[config.mk]
export PLATFORM = asap7
export DESIGN_NAME = bus_master_fabric
export DESIGN_NICKNAME = d
export VERILOG_FILES = /design/src/rtl/bus_master_fabric.sv
export SDC_FILE = /design/constraint.sdc
export NUM_CORES = 1
export LEC_CHECK = 0
export BUFFER_PORTS_ARGS = -buffer_cell BUFx2_ASAP7_75t_R
export CAP_MARGIN = 20
export CORE_MARGIN = 1.5
export CORE_UTILIZATION = 53
export CORNER = WC
export CTS_CLUSTER_DIAMETER = 15
export DETAILED_ROUTE_END_ITERATION = 8
export PLACE_DENSITY = 0.95
export SLEW_MARGIN = 5
export SYNTH_ARGS = -nofsm -noshare
export SYNTH_HDL_FRONTEND = slang
export SYNTH_SLANG_ARGS = --single-unit
[constraint.sdc]
# times in ps, capacitances in fF
create_clock -name clk -period 666 [get_ports clk]
set_input_delay 66.6 -clock clk [delete_from_list [all_inputs] [get_ports clk]]
set_output_delay 66.6 -clock clk [all_outputs]
set_load 2 [all_outputs]
[src/rtl/bus_master_fabric.sv]
// Single-master register-bus front end: accepts one command, decodes the upper address
// bits to a slave port, waits for that slave's ready or a timeout, and returns a response.
module bus_master_fabric #(
  parameter int unsigned ADDR_W   = 8,
  parameter int unsigned DATA_W   = 32,
  parameter int unsigned N_SLAVES = 4,
  parameter int unsigned TIMEOUT  = 16
) (
  input  logic                         clk,
  input  logic                         reset,
  input  logic                         cmd_valid,
  output logic                         cmd_ready,
  input  logic                         cmd_write,
  input  logic [ADDR_W-1:0]            cmd_addr,
  input  logic [DATA_W-1:0]            cmd_wdata,
  output logic                         rsp_valid,
  output logic [DATA_W-1:0]            rsp_rdata,
  output logic                         rsp_err,
  output logic [N_SLAVES-1:0]          s_sel,
  output logic                         s_valid,
  output logic                         s_write,
  output logic [ADDR_W-1:0]            s_addr,
  output logic [DATA_W-1:0]            s_wdata,
  input  logic [N_SLAVES-1:0]          s_ready,
  input  logic [N_SLAVES*DATA_W-1:0]   s_rdata
);

  localparam int unsigned SEL_W = $clog2(N_SLAVES);
  localparam int unsigned TMR_W = $clog2(TIMEOUT + 1);

  typedef enum logic [1:0] {
    IDLE,
    REQ,
    RESP
  } state_t;

  state_t              state;
  state_t              state_nx;
  logic                wr_q;
  logic [ADDR_W-1:0]   addr_q;
  logic [DATA_W-1:0]   wdata_q;
  logic [DATA_W-1:0]   rdata_q;
  logic [SEL_W-1:0]    idx_q;
  logic                err_q;
  logic [TMR_W-1:0]    tmr_q;
  logic                accept;
  logic                hit;
  logic                expire;
  logic [DATA_W-1:0]   sel_rdata;

  // cmd_ready is gated by reset so nothing is advertised while reset is held
  assign cmd_ready = reset & (state == IDLE);
  assign accept    = cmd_valid & cmd_ready;
  assign hit       = (state == REQ) & s_ready[idx_q];
  assign expire    = (state == REQ) & ~hit & (tmr_q == TMR_W'(TIMEOUT - 1));

  always_comb begin
    sel_rdata = '0;
    for (int unsigned i = 0; i < N_SLAVES; i++) begin
      if (idx_q == SEL_W'(i)) sel_rdata = s_rdata[i*DATA_W +: DATA_W];
    end
  end

  always_comb begin
    state_nx = state;
    case (state)
      IDLE:    if (accept) state_nx = REQ;
      REQ:     if (hit || expire) state_nx = RESP;
      RESP:    state_nx = IDLE;
      default: state_nx = IDLE;
    endcase
  end

  always_ff @(posedge clk or negedge reset) begin
    if (!reset) state <= IDLE;
    else        state <= state_nx;
  end

  always_ff @(posedge clk or negedge reset) begin
    if (!reset) begin
      wr_q    <= 1'b0;
      addr_q  <= '0;
      wdata_q <= '0;
      rdata_q <= '0;
      idx_q   <= '0;
      err_q   <= 1'b0;
      tmr_q   <= '0;
    end else if (accept) begin
      wr_q    <= cmd_write;
      addr_q  <= cmd_addr;
      wdata_q <= cmd_wdata;
      idx_q   <= cmd_addr[ADDR_W-1 -: SEL_W];
      tmr_q   <= '0;
    end else if (state == REQ) begin
      // a ready arriving on the last allowed cycle still wins over the timeout
      if (hit) begin
        rdata_q <= wr_q ? '0 : sel_rdata;
        err_q   <= 1'b0;
      end else if (expire) begin
        rdata_q <= '0;
        err_q   <= 1'b1;
      end else begin
        tmr_q   <= tmr_q + 1'b1;
      end
    end
  end

  assign s_valid   = (state == REQ);
  assign s_sel     = s_valid ? (N_SLAVES'(1) << idx_q) : '0;
  assign s_write   = wr_q;
  assign s_addr    = addr_q;
  assign s_wdata   = wdata_q;
  assign rsp_valid = (state == RESP);
  assign rsp_err   = rsp_valid & err_q;
  assign rsp_rdata = rdata_q;

endmodule

==> results.sh <==
export IMPL_syn_area_per_cell_um2=0.120
export IMPL_hold_worst_slack_ps=12.0
export IMPL_maxCapViolations=0
export IMPL_fillCellCount=688
export IMPL_timing_final_setup_violations=0
export IMPL_yosys_area_share_adder_pct=0
export IMPL_synth_xor_xnor_area_share_pct=0
export IMPL_synth_cell_types=25
export IMPL_grt_first_pass_wirelength_um=2910
export IMPL_clk_insertion_delay_late_ps=94
export IMPL_top_level_ports=257
export IMPL_seq_area_um2=30.7
export IMPL_clk_root_buffer_cell="BUFx4_ASAP7_75t_R"
export IMPL_post_route_min_period_ps=595
export IMPL_slew_violations=0
export IMPL_drt_iter0_markers=228
export IMPL_multi_input_comb_area_um2=30.1
export IMPL_dr_total_vias=6454
export IMPL_timing_critical_path_arrival_ps=528
export IMPL_fp_coreArea_um2=137
export IMPL_syn_instance_count=616
export IMPL_yosys_warnings=1
export IMPL_cp_buffers_inverters=3
export IMPL_synth_area_um2=73.7
export IMPL_global_route_usage_total_pct=10.6
export IMPL_regToRegStartpoint="state[0]"
export IMPL_cts_buffer_count=9
export IMPL_outcome="complete, no violations"
export IMPL_post_route_setup_tns_ps=0
export IMPL_wl_um=1960
export IMPL_fin_crit_sh_pct=89.3
export IMPL_synth_simple_area_share_pct=20.2
export IMPL_h_tree_depth=3
export IMPL_finish_instance_area_um2=97.7
export IMPL_rows=43
export IMPL_max_slew_worst_pin_slew_ps=233
export IMPL_cts_repair_resize_count=0
export IMPL_syn2layout_area_growth_pct=32.6
export IMPL_gr_total_overflow=0
export IMPL_clock_sinks=81
export IMPL_final_core_area_utilization_pct=71.5
export IMPL_die_h_um=14.8
export IMPL_cts_setup_buffers=0
export IMPL_placement_io_buffers=256
export IMPL_hold_class="input pin to async pin"
export IMPL_post_route_drc_count=0
export IMPL_clock_skew_final_ps=6.71
export IMPL_crit_path_cell_trace="BUFx2 > INVx2 > AND3x1 > BUFx2"
export IMPL_route_detailed_wl_per_inst_um=1.90
export IMPL_total_power_uw=656
export IMPL_crit_path_largest_cell_delay_ps=125
export IMPL_design_final_nets=1119
export IMPL_timing_worst_setup_path_type="register to output port"
export IMPL_post_drt_via_cell_ratio=6.24
export IMPL_pwr_dens_mw_per_mm2=6720
export IMPL_synthesized_flop_and_latch_total=81
export IMPL_ant_nets=0
export IMPL_grt_setup_unrepaired="no"
export IMPL_crit_required_ps=599
export IMPL_clock_tree_buffer_depth=2
export IMPL_compound_gate_portion_of_the_synthesized_area_pct=20.7
export IMPL_clock_tree_from_tritoncts="done"
export IMPL_antenna_cells_inserted=0
export IMPL_power_leakage_uw=0.932
export IMPL_dominant_combinational_cell_family_by_area_after_synthesis="compound AO/OA/AOI/OAI gates"
export IMPL_dpl_instance_area_um2=92.8
export IMPL_design_die_area_um2=219
export IMPL_cp_slowest_cell="DFFASRHQNx1_ASAP7_75t_R"
export IMPL_detailedRoute_firstPassIterationCount=4
export IMPL_die_w_um=14.8
export IMPL_path_delay_family="buffers and inverters"
export IMPL_gp_congestion=0.566
export IMPL_cpMostUsedCell="BUFx2_ASAP7_75t_R"
export IMPL_clock_fmax_ghz=1.68
export IMPL_worst_setup_path_end_kind="output port"
export IMPL_synth_yosys_seq_area_share_pct=41.7
export IMPL_max_slew_margin_pct=27.1
export IMPL_grt_pass1_vias=6051
export IMPL_ctsHoldBuffers=43
export IMPL_crit_fanout=34
export IMPL_cp_launch_point="s_addr[6]"
export IMPL_hpwlAfterDp_um=1470
export IMPL_ratio_of_cells_with_drive_above_1_in_the_final_layout_pct=45.5
export IMPL_timing_critical_path_from_type="register"
export IMPL_initial_core_util_pct=53.9
export IMPL_vdd_ir_drop_max_mv=3.12
export IMPL_grt_start_max_net_pins=81
export IMPL_timing_hold_violations_final=0
export IMPL_cts_reportedPaths_clkPinSlew_ps=39
layout by cell type, fill, tap and decap left out, drive strengths merged, types with 4 or more instances in the layout:
master / n
AO21: 76
OA211: 34
AND3: 12
INV: 153
NAND2: 36
TIEHI: 81
BUF: 318
DFFASRHQN: 81
OR3: 4
OR2: 32
NOR2: 44
AND2: 36
OAI21: 4
AO32: 32
final cells by class:
class	count	area share, %
Sequential cell	81	31.4
Tie cell	81	3.63
Inverter	148	6.69
Clock buffer	11	1.30
Clock inverter	5	0.478
Timing Repair Buffer	307	23.1
Tap cell	86	2.57
Multi-Input combinational cell	315	30.8
through the flow:
step                instances  setup WS (ps)
floorplan                 696            260
finish                   1034           71.2
CTS                      1034           72.3
global route             1034           51.0
global placement          975            188
detailed placement        975            183
cells by family (layout without fill, tap and decap cells):
kind of cell	Yosys count	after routing
AOI/OAI and AO/OA	149	149
other	1	81
buffers and inverters	219	471
and+or+nand+nor	166	166
DFF	81	81
sequential cells by signal (all words and copies together), names as in the netlist:
signal / cells
rsp_rdata: 32
s_wdata: 32
s_addr: 8
tmr_q: 5
state: 2
err_q: 1
s_write: 1
tightest hold or removal path, delay by kind of cell:
kind / cells / cell delay (ps)
buf+inv: 3 / 79
final timing paths:
| check | endpoint | slack (ps) | depth (start not counted) |
|---|---|---|---|
| setup / recovery | s_sel[1] | 71 | 4 |
| setup reg to reg | s_addr[6] | 188 | 5 |
| hold reg to reg | tmr_q[1] | 93 | 1 |
| min in group clk | s_wdata[8] | 23 | 3 |
| hold / removal | rsp_rdata[6] | 12 | 3 |
| max in group asynchronous | s_addr[1] | 536 | 3 |
layer usage:
metal  track usage (%)  vias to the layer above  routed length [µm]
M7                   0                        -                   0
M6                   0                        0                   0
M5                7.57                        0                 234
M4                5.03                      178                 287
M3                19.9                      556                 871
M2                20.3                     3248                 569
M1                   -                     2472                   -
cells in the mapped netlist:
cell type	n	area [µm²]
AO32x1_ASAP7_75t_R	32	3.73
AND3x1_ASAP7_75t_R	11	0.962
OR4x1_ASAP7_75t_R	1	0.102
INVx1_ASAP7_75t_R	147	6.43
NOR2x2_ASAP7_75t_R	2	0.292
DFFASRHQNx1_ASAP7_75t_R	81	30.7
AOI22x1_ASAP7_75t_R	1	0.146
OR2x2_ASAP7_75t_R	32	2.80
OAI21x1_ASAP7_75t_R	4	0.467
OA211x2_ASAP7_75t_R	34	3.97
BUFx2_ASAP7_75t_R	26	1.90
AND2x4_ASAP7_75t_R	1	0.146
NOR3x1_ASAP7_75t_R	1	0.160
OR3x1_ASAP7_75t_R	4	0.350
BUFx3_ASAP7_75t_R	37	3.24
AND3x4_ASAP7_75t_R	1	0.204
INVx4_ASAP7_75t_R	1	0.0875
OA21x2_ASAP7_75t_R	1	0.102
BUFx6f_ASAP7_75t_R	8	1.17
AOI211x1_ASAP7_75t_R	1	0.175
AND2x2_ASAP7_75t_R	35	3.06
NAND2x1_ASAP7_75t_R	36	3.15
AO21x1_ASAP7_75t_R	76	6.65
NOR2x1_ASAP7_75t_R	42	3.67
TIEHIx1_ASAP7_75t_R	1	0.0437
power by group:
| part | total, µW | internal (µW) | switching (µW) |
|---|---|---|---|
| Clock | 71.3 | 30.4 | 40.9 |
| Combinational | 380 | 191 | 188 |
| Sequential | 205 | 174 | 30.6 |
| Total | 656 | 396 | 260 |
No activity file was read; power rests on OpenSTA's default activity.
